File: src/rtl/etc_emu_pkg.sv
// etc_emu_pkg: shared types and constants for the ETC vehicle emulator
package etc_emu_pkg;
  localparam int WIDTH_TIK_DEF = 16;
  localparam logic [1:0] EPASS_NONE = 2'b00;
  typedef enum logic [2:0] {IDLE, S1, G12, S2, G23, S3, FIN} emu_state_e;
  function automatic logic [31:0] min1(input logic [31:0] v);
    return (v == 32'd0) ? 32'd1 : v;
  endfunction
endpackage

File: src/rtl/etc_vehicle_emulator_timer.sv
// etc_phase_timer: loadable down-counter, expire high in the last cycle of the loaded count
module etc_phase_timer
  import etc_emu_pkg::*;
#(
  parameter int WIDTH_TIK = WIDTH_TIK_DEF
) (
  input  logic                 clk,
  input  logic                 reset,
  input  logic                 load,
  input  logic [WIDTH_TIK-1:0] load_val,
  input  logic                 clear,
  output logic                 expire
);
  logic [WIDTH_TIK-1:0] cnt_q;
  assign expire = (cnt_q == WIDTH_TIK'(1));
  // clear beats load, load beats countdown; the counter parks at zero
  always_ff @(posedge clk) begin
    if (reset || clear) cnt_q <= '0;
    else if (load) cnt_q <= load_val;
    else if (cnt_q != '0) cnt_q <= cnt_q - WIDTH_TIK'(1);
  end
endmodule

File: src/rtl/etc_vehicle_emulator.sv
// etc_vehicle_emulator: sensor1/2/3 + E-pass pulse-train generator; ETC_EMU_AUTOREPEAT_EN enables auto-repeat on held start
module etc_vehicle_emulator
  import etc_emu_pkg::*;
#(
  parameter int WIDTH_TIK = WIDTH_TIK_DEF
) (
  input  logic                 clk,
  input  logic                 reset,
  input  logic                 start,
  input  logic                 abort,
  input  logic [WIDTH_TIK-1:0] cfg_pulse,
  input  logic [WIDTH_TIK-1:0] cfg_gap12,
  input  logic [WIDTH_TIK-1:0] cfg_gap23,
  input  logic [1:0]           cfg_epass,
  output logic                 sensor1,
  output logic                 sensor2,
  output logic                 sensor3,
  output logic [1:0]           valid_Epass,
  output logic                 busy,
  output logic                 done
);
  emu_state_e state_q, state_d;
  logic [WIDTH_TIK-1:0] pulse_q, gap12_q, gap23_q, load_val;
  logic [1:0] epass_q;
  logic load, clear, expire;
  wire [WIDTH_TIK-1:0] p_in = WIDTH_TIK'(min1(32'(cfg_pulse)));
  wire [WIDTH_TIK-1:0] g12_in = WIDTH_TIK'(min1(32'(cfg_gap12)));
  wire [WIDTH_TIK-1:0] g23_in = WIDTH_TIK'(min1(32'(cfg_gap23)));
`ifdef ETC_EMU_AUTOREPEAT_EN
  logic rpt_q, rpt_d;
`endif

  etc_phase_timer #(.WIDTH_TIK(WIDTH_TIK)) u_timer (
    .clk(clk), .reset(reset), .load(load), .load_val(load_val), .clear(clear), .expire(expire)
  );

  // next state and timer control; abort overrides everything, including a same-cycle expiry
  always_comb begin
    state_d = state_q;
    load = 1'b0;
    load_val = p_in;
    clear = 1'b0;
`ifdef ETC_EMU_AUTOREPEAT_EN
    rpt_d = rpt_q;
`endif
    case (state_q)
      IDLE: begin
`ifdef ETC_EMU_AUTOREPEAT_EN
        if (start && (!rpt_q || expire)) begin
          state_d = S1;
          load = 1'b1;
          rpt_d = 1'b0;
        end else if (!start) rpt_d = 1'b0;
`else
        if (start) begin
          state_d = S1;
          load = 1'b1;
        end
`endif
      end
      S1: if (expire) begin
        state_d = G12;
        load = 1'b1;
        load_val = gap12_q;
      end
      G12: if (expire) begin
        state_d = S2;
        load = 1'b1;
        load_val = pulse_q;
      end
      S2: if (expire) begin
        state_d = G23;
        load = 1'b1;
        load_val = gap23_q;
      end
      G23: if (expire) begin
        state_d = S3;
        load = 1'b1;
        load_val = pulse_q;
      end
      S3: if (expire) state_d = FIN;
      FIN: begin
        state_d = IDLE;
`ifdef ETC_EMU_AUTOREPEAT_EN
        if (start) begin
          load = 1'b1;
          load_val = gap23_q;
          rpt_d = 1'b1;
        end
`endif
      end
      default: state_d = IDLE;
    endcase
    if (abort) begin
      state_d = IDLE;
      load = 1'b0;
      clear = 1'b1;
`ifdef ETC_EMU_AUTOREPEAT_EN
      rpt_d = 1'b0;
`endif
    end
  end

  // state, cfg latch on pass start, and outputs registered from the next state
  always_ff @(posedge clk) begin
    if (reset) begin
      state_q <= IDLE;
      pulse_q <= '0;
      gap12_q <= '0;
      gap23_q <= '0;
      epass_q <= EPASS_NONE;
      sensor1 <= 1'b0;
      sensor2 <= 1'b0;
      sensor3 <= 1'b0;
      valid_Epass <= EPASS_NONE;
      busy <= 1'b0;
      done <= 1'b0;
    end else begin
      state_q <= state_d;
      if (state_q == IDLE && state_d == S1) begin
        pulse_q <= p_in;
        gap12_q <= g12_in;
        gap23_q <= g23_in;
        epass_q <= cfg_epass;
      end
      sensor1 <= (state_d == S1);
      sensor2 <= (state_d == S2);
      sensor3 <= (state_d == S3);
      valid_Epass <= (state_d inside {S2, G23, S3, FIN}) ? epass_q : EPASS_NONE;
      busy <= (state_d != IDLE);
      done <= (state_d == FIN);
    end
  end

`ifdef ETC_EMU_AUTOREPEAT_EN
  // auto-repeat wait flag
  always_ff @(posedge clk) begin
    if (reset) rpt_q <= 1'b0;
    else rpt_q <= rpt_d;
  end
`endif
endmodule

File: config.mk
export PLATFORM = asap7
export DESIGN_NAME = etc_vehicle_emulator
export DESIGN_NICKNAME = d
export VERILOG_FILES = /design/src/rtl/etc_emu_pkg.sv /design/src/rtl/etc_vehicle_emulator_timer.sv /design/src/rtl/etc_vehicle_emulator.sv
export SDC_FILE = /design/constraint.sdc
export NUM_CORES = 1
export LEC_CHECK = 0
export BUFFER_PORTS_ARGS = -buffer_cell BUFx2_ASAP7_75t_R
export CORE_UTILIZATION = 24
export CORNER = BC
export DETAILED_ROUTE_END_ITERATION = 10
export PLACE_DENSITY_LB_ADDON = 0.25
export SLEW_MARGIN = 10
export SYNTH_ARGS = -nofsm -noshare
export SYNTH_HDL_FRONTEND = slang
export SYNTH_SLANG_ARGS = --single-unit
File: constraint.sdc
# times in ps, capacitances in fF
create_clock -name clk -period 320 [get_ports clk]
set_input_delay 48 -clock clk [delete_from_list [all_inputs] [get_ports clk]]
set_output_delay 48 -clock clk [all_outputs]
set_load 10 [all_outputs]
==> impl_summary.md, run 1 <==
Synthesis
The netlist area before placement is 56.48 sq um. Counting flops and latches in the post-synthesis netlist gives 76. The sequential area share after synthesis is 0.3924. Yosys instantiated no cell more often than DFFHQNx1. The distinct cell type count after synthesis is 40. The count of yosys warnings during synthesis is 1. In the synthesized netlist, the number of instances is 407. The share of synthesized area in the top cell type comes to 0.3924. The dominant register cell in the synthesized netlist is DFFHQNx1. The async set-or-reset flop fraction in the synthesized netlist is 0. Averaged over all synthesized cells, the footprint is 0.1388 sq um. The largest total area in the synthesized netlist belongs to DFFHQNx1. By count the netlist is led by 76 x DFFHQNx1, 58 x OA211x2, 50 x NAND2x1. The number of nets handed over by synthesis was 461. Sorting the synthesized cells by area gives the leading types as DFFHQNx1 39%, OA211x2 12%, NAND2x1 7.7%, AO21x1 3.3%, XNOR2x2 3.1%.

Worst hold path
The worst min-delay path class is primary input to flip-flop.

Placement
Port buffering added 60 buffers. At the end of routability-driven placement, the weighted congestion stood at 0.5506. The HPWL after detailed placement is 1061 um.

The cell count after placement is 557. After detailed placement, the total cell area comes to 62.11 sq um.

Critical path
The internal reg-to-reg setup slack is 61 ps. The critical path is of the flip-flop to flip-flop type. The worst setup path is launched from a flip-flop. For the worst setup path, the data arrival time is 300 ps. The required time of the critical path is 361 ps. Of all nets on the critical path, the largest fanout is 15. STA classifies the critical path endpoint as a flip-flop.

Global route
For this run, the total global-route usage over all layers was measured as 0.05741. In the global route stage, M2 resource usage came out at 0.1253. The global routing usage on M4 is 0.01609. The global-route layer with the greatest usage is M2. The M3 layer usage reported by global route is 0.1168.

The total overflow left after global routing is 0. Entering global routing, the biggest net connects 49 pins. The wire length of the first global-routing pass is 2114 um. The number of global-route vias before repair is 3,902.

Final layout
The final standard cell area without fillers is 63.95 sq um. The fraction of layout instances using a drive strength above 1 is 0.4065. The non-filler instance count after layout is 572. The count of fill cells added during filler insertion is 1,044.

The final layout contains 510 nets. The post-synthesis to final-layout area growth is 13.22%. The total inserted antenna cells is 0.

Route
The total vias in the final route is 4,164. The residual antenna-violating net count after detailed routing is 0. In the routed layout, each cell is associated on average with a via count of 7.280. For this run, design rule violations remaining after detail routing come to 0. The iteration count of the initial detailed-routing pass is 2.

The detailed-routed wire length on M3 is 712 um. In this run, the number of DRC markers left after iteration 0 of detailed routing was 128. After detailed routing, the average wire length per cell comes to 2.458 um.

The routed length on M2 is 550 um. The total M4 wirelength after detailed routing is 90 um. The total routed wirelength is 1406 um.

Run status
The run finished with clean final reports.

STA
The number of pins with negative max-slew slack in the final report is 0. Setup repair after global routing left no endpoint under its margin. The number of hold violations in the final report is 0. In the final timing run, aggregate negative setup slack is 0 ps. The total of endpoints with negative setup slack in the final report is 0. For the pin with the worst max-slew slack, the measured transition is 112.7 ps. Based on the critical path, the design can be clocked at up to 3862 MHz. The relative max-transition margin is 0.6477. The smallest clock period supported by the final layout is computed as 258.9 ps. The maximum clock skew at final layout is 2.606 ps.

The post-route clock period utilization is 0.8092. The worst hold-check slack is 16.63 ps.

Clock network
The later pin in the worst-skew pair is clocked with a latency of 48 ps. The cell at the root of the clock tree is BUFx4. The post-CTS resize count is 0. The number of buffers on the longest clock path is 2. TritonCTS built the clock tree. In this run the number of H-tree levels came out at 3. The number of setup buffers added after CTS is 0. The hold-fix buffer count after cts is 0. The clock transition time at the flip-flop clock pins of the worst setup and hold paths is 17 ps. The number of clock buffers added by TritonCTS is 9. The tree built by TritonCTS fans out to 76 sinks.

Floorplan
Measured along the x axis, the die boundary spans 17.34 um. The I/O pin total is 61. The area of the die is 300.7 sq um. In this run the core area contains 56 standard-cell rows.

The effective utilization at floorplan is 0.2444. The die is 17.34 um tall. The core region is 231.1 sq um.

Power and ir drop
The maximum VDD drop is 2.914 mV. Dividing total power by cell area gives a power density of 17,090 nW/um^2. The leakage power figure is 37.35 nW.

Run
The total of max-cap violations is 0.
-- metrics by stage --
step                  util  total power [mW]  setup slack (ps)
floorplan                -            0.7884             95.06
global placement    0.2688            0.8388             60.37
detailed placement  0.2688            0.8379             59.27
CTS                 0.2768             1.097             62.57
global route        0.2768             1.126             56.13
finish              0.2768             1.093             61.05
-- state kept, by name (all words and copies together) (netlist names) --
register       count
sensor3            1
valid_Epass        2
busy               1
epass_q            2
gap12_q           16
done               1
sensor1            1
gap23_q           16
pulse_q           16
u_timer.cnt_q     16
sensor2            1
state_q            3
-- cells in the final DEF, fill, tap and decap left out, types with 2 or more instances in the layout --
master,count
DFFHQNx1,76
BUFx2,63
OA211x2,58
NAND2x1,49
INVx1,31
AO21x1,21
AND2x2,11
OAI22x1,11
XNOR2x2,11
NOR2x1,10
OA21x2,10
BUFx4,9
AND4x1,8
OR3x1,8
OR5x1,8
OR4x1,8
AO221x1,8
AO32x1,7
AOI21x1,6
AND3x1,6
BUFx3,6
OAI21x1,5
AND5x1,3
NOR3x1,3
OA222x2,3
BUFx12,3
OR2x2,2
AOI22x1,2
-- worst max-delay path: stages, from the launching register on --
cell	delay (ps)
DFFHQNx1	53
NAND2x1	9
OR5x1	44
OR4x1	69
OA222x2	45
OAI21x1	6
AND3x2	21
-- where the power goes --
group / internal, mW / switching, mW
combinational: 0.209 / 0.169
clock: 0.142 / 0.125
sequential: 0.409 / 0.0396
total: 0.760 / 0.333
-- metal layers --
layer / share of wire / up-vias
M1: - / 1603
M2: 0.39 / 2314
M3: 0.51 / 192
M4: 0.064 / 55
M5: 0.037 / 0
M6: 0 / 0
M7: 0 / -
-- cells by family (layout without fill, tap and decap cells) --
family / Yosys count / in the layout / share of synthesized area
AND/OR/NAND/NOR: 122 / 122 / 0.2093
flip-flops: 76 / 76 / 0.3924
AO/OA/AOI/OAI: 137 / 137 / 0.2917
buffers and inverters: 60 / 113 / 0.07253
XOR/XNOR: 12 / 12 / 0.03407
-- layout make-up --
cell class	count	area, sq um	share of cell area
clock buffers	15	1.837	0.02873
inverters	31	1.356	0.02120
multi-input cells	271	30.28	0.4736
flip-flops and latches	76	22.16	0.3466
well taps	112	3.266	0.05107
repair buffers	67	5.045	0.07889
-- worst paths after layout --
kind	start	endpoint	depth (start not counted)
worst max-delay path	u_timer.cnt_q[2]	u_timer.cnt_q[7]	6
worst min-delay path	reset	state_q[0]	2
worst max register to register	u_timer.cnt_q[2]	u_timer.cnt_q[7]	6
worst min register to register	epass_q[0]	valid_Epass[0]	1
Note: power is estimated with default switching activity, not from simulation.
==> inputs of run 2 (changes only) <==
--- a/config.mk
+++ b/config.mk
@@ -5,6 +5,7 @@
 export SDC_FILE = /design/constraint.sdc
 export NUM_CORES = 1
 export LEC_CHECK = 0
+export ABC_AREA = 1
 export BUFFER_PORTS_ARGS = -buffer_cell BUFx2_ASAP7_75t_R
 export CORE_UTILIZATION = 24
 export CORNER = BC
==> constraint.sdc (replaced) <==
# times in ps, capacitances in fF
create_clock -name clk -period 250 [get_ports clk]
set_input_delay 37.5 -clock clk [delete_from_list [all_inputs] [get_ports clk]]
set_output_delay 37.5 -clock clk [all_outputs]
set_load 10 [all_outputs]
==> run 2 against run 1 <==
Compared with the run above:
- worst setup slack lost 55 ps
- combinational power is 74% higher
- critical path depth increased by 7
- routed wire length rose by 11%
- non-clock buffer count increased by 61
- synthesized cell count grew 39%
- fmax grew 6.2%
- utilization grew 1.6 points
- sequential cell count stayed put
- highest routed layer unchanged
==> impl_summary.md, run 2 <==
STA
The relative max-transition margin came to 0.8028 (+0.1551). The achievable clock frequency is 4103 MHz (+6.2%). The minimum setup slack in the final design came to 6.258 ps (-54.80 ps). The post-route clock period utilization is 0.9750 (+0.1658). The total of endpoints with negative setup slack in the final report is 0 (unchanged). The time the worst path needs with I/O delays and setup is 243.7 ps (-15.20 ps). Setup repair after global routing could not meet its margin everywhere. The maximum clock skew at final layout was 3.563 ps (+0.9573 ps).

The number of hold violations in the final report came to 0 (unchanged). The worst hold-check slack was 2.890 ps (-13.74 ps). The transition time of the tightest slew-check pin is 63.10 ps (-49.62 ps). The number of pins with negative max-slew slack in the final report was 0 (unchanged).

Final layout
The non-filler instance count after layout is 814 (+42%). The number of nets in the layout came to 736 (+44%). The final standard cell utilization of the core is 0.2932 (+0.01644). The sequential cell area came to 22.16 sq um (unchanged).

The count of fill cells added during filler insertion came to 1,385 (+33%). The area of the multi-input gates was 44.83 sq um (+48%). The fraction of layout instances using a drive strength above 1 is 0.4286 (+0.02205). The library cell used most frequently in the layout, excluding fill and tap cells, is NOR2x2. The total inserted antenna cells is 0 (unchanged).

The library cells used most frequently in the layout, excluding fill and tap cells, are 105 x NOR2x2, 87 x INVx1, 76 x DFFHQNx1. The area growth from synthesis to layout is 20.11%.

Global route
The maximum number of pins on one net before global-route repair is 25 (-49%). The number of global-route vias before repair was 4,656 (+19%). The global routing usage summed across all routing layers is 0.05205 (-0.005361). The remaining global-route overflow is 0 (unchanged). The wire length of the first global-routing pass is 2453 um (+16%).

Floorplan
The x dimension of the die was 19.51 um (+13%). The I/O pin total is 61 (unchanged). The chip height is 19.51 um (+13%). The effective utilization at floorplan is 0.2441 (-0.0003483).

The area of the core was 301.4 sq um (+30%). The area of the die is 380.6 sq um (+27%). The number of placement rows is 64 (+14%).

Run
The total of max-cap violations is 0 (unchanged).

Synthesis
The number of register bits inferred by synthesis is 76 (unchanged). Ranked by total cell area, the synthesized netlist is headed by DFFHQNx1 30%, NOR2x2 21%, OAI21x1 11%, INVx1 5.2%, NAND2x1 4.9%. The most area-hungry cell type in the Yosys netlist is DFFHQNx1. The post-synthesis average cell area is 0.1300 sq um (-6.3%). The async set-or-reset flop fraction in the synthesized netlist is 0 (unchanged). The area share of the leading cell type in the synthesized netlist is 0.3012 (-0.09113).

The sequential area share after synthesis is 0.3012 (-0.09113). The dominant register cell in the synthesized netlist is DFFHQNx1. The distinct cell type count after synthesis is 32 (-20%). The most frequent cell after synthesis is NOR2x2. Counting instances in the post-synthesis netlist gives the leading cell types as 105 x NOR2x2, 88 x INVx1, 76 x DFFHQNx1.

The netlist area before placement is 73.57 sq um (+30%). The count of yosys warnings during synthesis is 1 (unchanged). The post-synthesis net count is 620 (+34%). The post-synthesis cell count is 566 (+39%).

Route
The total routed wirelength is 1555 um (+11%). The routed length on M2 is 660 um (+20%). The total vias in the final route is 4,681 (+12%). The total DRC errors in the routed layout is 0 (unchanged). The detailed-routed wire length on M3 is 783 um (+10%). The detail-routed net length per standard cell is 1.910 um (-22%). The total M4 wirelength after detailed routing is 60 um (-33%). The number of design-rule violations left by the first detailed-router iteration is 42 (-67%). The residual antenna-violating net count after detailed routing is 0 (unchanged). The post-detailed-route via-to-cell ratio is 5.751 (-21%). The iteration count of the initial detailed-routing pass is 2 (unchanged).

Critical path
The arrival time reported for the critical path endpoint is 284 ps (-16 ps). The required time of the critical path came to 290 ps (-71 ps). In this run the critical register-to-register path is launched from u_timer.cnt_q[4]. The maximum fanout encountered on the critical timing path is 11 (-4).

The classification of the worst setup path is flip-flop to flip-flop. The type of destination of the critical path is a flip-flop. The number of cells on the worst reg-to-reg path is 13 (+7).

The type of element launching the critical path is a flip-flop. The internal reg-to-reg setup slack is 6 ps (-55 ps). The end of the worst register-to-register path is gap12_q[14].

Placement
The HPWL after detailed placement is 1262 um (+19%). The count of port buffers added during placement is 60 (unchanged). The last weighted congestion value of the routability-driven placer is 0.5470 (-0.65%). The worst slack after detailed placement is 1.253 ps (-58.01 ps). The cell count after placement is 782 (+40%).

Worst hold path
The start point of the worst hold path is cfg_gap12[1]. The number of cells on the worst hold path was 3 (+1). The path with the worst hold slack has its endpoint at gap12_q[1]. The min-delay analysis places its worst path in the category primary input to flip-flop.

Clock network
The CTS tree is built. The cell at the root of the clock tree is BUFx4. The number of buffers on the longest clock path is 2 (unchanged). The clock transition time at the flip-flop clock pins of the worst setup and hold paths is 19 ps (about the same). The sink count of the clock tree came to 76 (unchanged).

The clock insertion delay at the later pin of the skew report is 49 ps (about the same). The count of H-tree levels built during CTS came to 3 (unchanged). The clock buffer count from CTS is 9 (unchanged).

Power and ir drop
The power per cell area was 17,570 nW/um^2 (+2.8%). The post-layout total power was 1.553 mW (+42%). The leakage power figure came to 55.44 nW (+48%). The maximum VDD drop is 4.004 mV (+37%).

Run status
The flow ran to the end, and the final reports show no timing, DRC or antenna violations.
-- run 2: changes by cell type after synthesis, sizes merged, moves of 7 or more --
cell | previous run | this run
NOR2 | 10 | 141
OAI21 | 5 | 68
INV | 31 | 91
OA211 | 58 | 0
AOI21 | 6 | 20
AND4 | 9 | 0
OAI22 | 11 | 2
OA21 | 10 | 2
OR3 | 8 | 0
AO221 | 8 | 1
AOI22 | 2 | 9
XNOR2 | 11 | 4
-- run 2: repair_timing --
action,CTS,global route
hold endpoints to repair,0,7
resized for setup,0,7
hold buffers,0,7
setup buffers,0,9
setup endpoints to repair,0,53
-- run 2: worst max-delay path by stage --
stage | startpoint | end | slack (ps) | cells after the start
floorplan | u_timer.cnt_q[0] | pulse_q[0] | 0.6 | 13
global placement | u_timer.cnt_q[13] | gap23_q[5] | 4 | 12
detailed placement | u_timer.cnt_q[13] | gap23_q[1] | 1 | 12
CTS | u_timer.cnt_q[13] | gap23_q[1] | 3 | 12
global route | u_timer.cnt_q[13] | gap12_q[14] | -6 | 13
finish | u_timer.cnt_q[4] | gap12_q[14] | 6 | 13
-- run 2: worst max-delay path, stage by stage (launching register included) --
cell and delay, ps:
DFFHQNx1 45, NAND2x1 17, NOR2x1 13, NAND2x2 16, NOR2x2 14, OAI21x1 15
NOR2x2 12, NAND2x2 11, INVx3 8, NAND3x2 19, BUFx3 19, BUFx12f 16
NOR2x2 12, NOR2x2 7
-- run 2: kinds of logic (layout without fill, tap and decap cells) --
family                    Yosys count  in the layout  synth area share
buffers and inverters             114            234           0.09116
DFF                                76             76            0.3012
and+or+nand+nor                   235            235            0.3793
xor gates and xnor gates            8              8           0.01744
AOI/OAI and AO/OA                 133            133            0.2109
-- run 2: stage by stage --
| stage | area (sq um) | setup TNS (ps) |
|---|---|---|
| 5_1_grt | 88.37 | -62.87 |
| 3_3_place_gp | 84.56 | 0 |
| 6_report | 88.37 | 0 |
| 2_1_floorplan | 73.57 | 0 |
| 4_1_cts | 86.33 | 0 |
| 3_5_place_dp | 84.56 | 0 |
-- run 2: cell type report --
| cell class | count | share of cell area |
|---|---|---|
| tap | 128 | 0.04224 |
| multi-input combinational | 376 | 0.5073 |
| timing repair buffer | 128 | 0.1335 |
| inverter | 91 | 0.04620 |
| clock buffer | 15 | 0.01996 |
| sequential | 76 | 0.2508 |
-- run 2: routing by layer --
layer / vias to the layer above / track usage / part of all wire
M7: - / 0 / 0
M6: 0 / 0 / 0
M5: 0 / 0.01664 / 0.033
M4: 50 / 0.01348 / 0.039
M3: 132 / 0.1051 / 0.50
M2: 2479 / 0.1173 / 0.42
M1: 2020 / - / -
-- run 2: where the power goes --
part | switching (mW) | internal [mW] | total (mW) | leakage (nW)
Clock | 0.162 | 0.169 | 0.331 | 1.40
Combinational | 0.376 | 0.282 | 0.657 | 41.7
Sequential | 0.0301 | 0.535 | 0.565 | 12.3
Total | 0.568 | 0.985 | 1.55 | 55.4
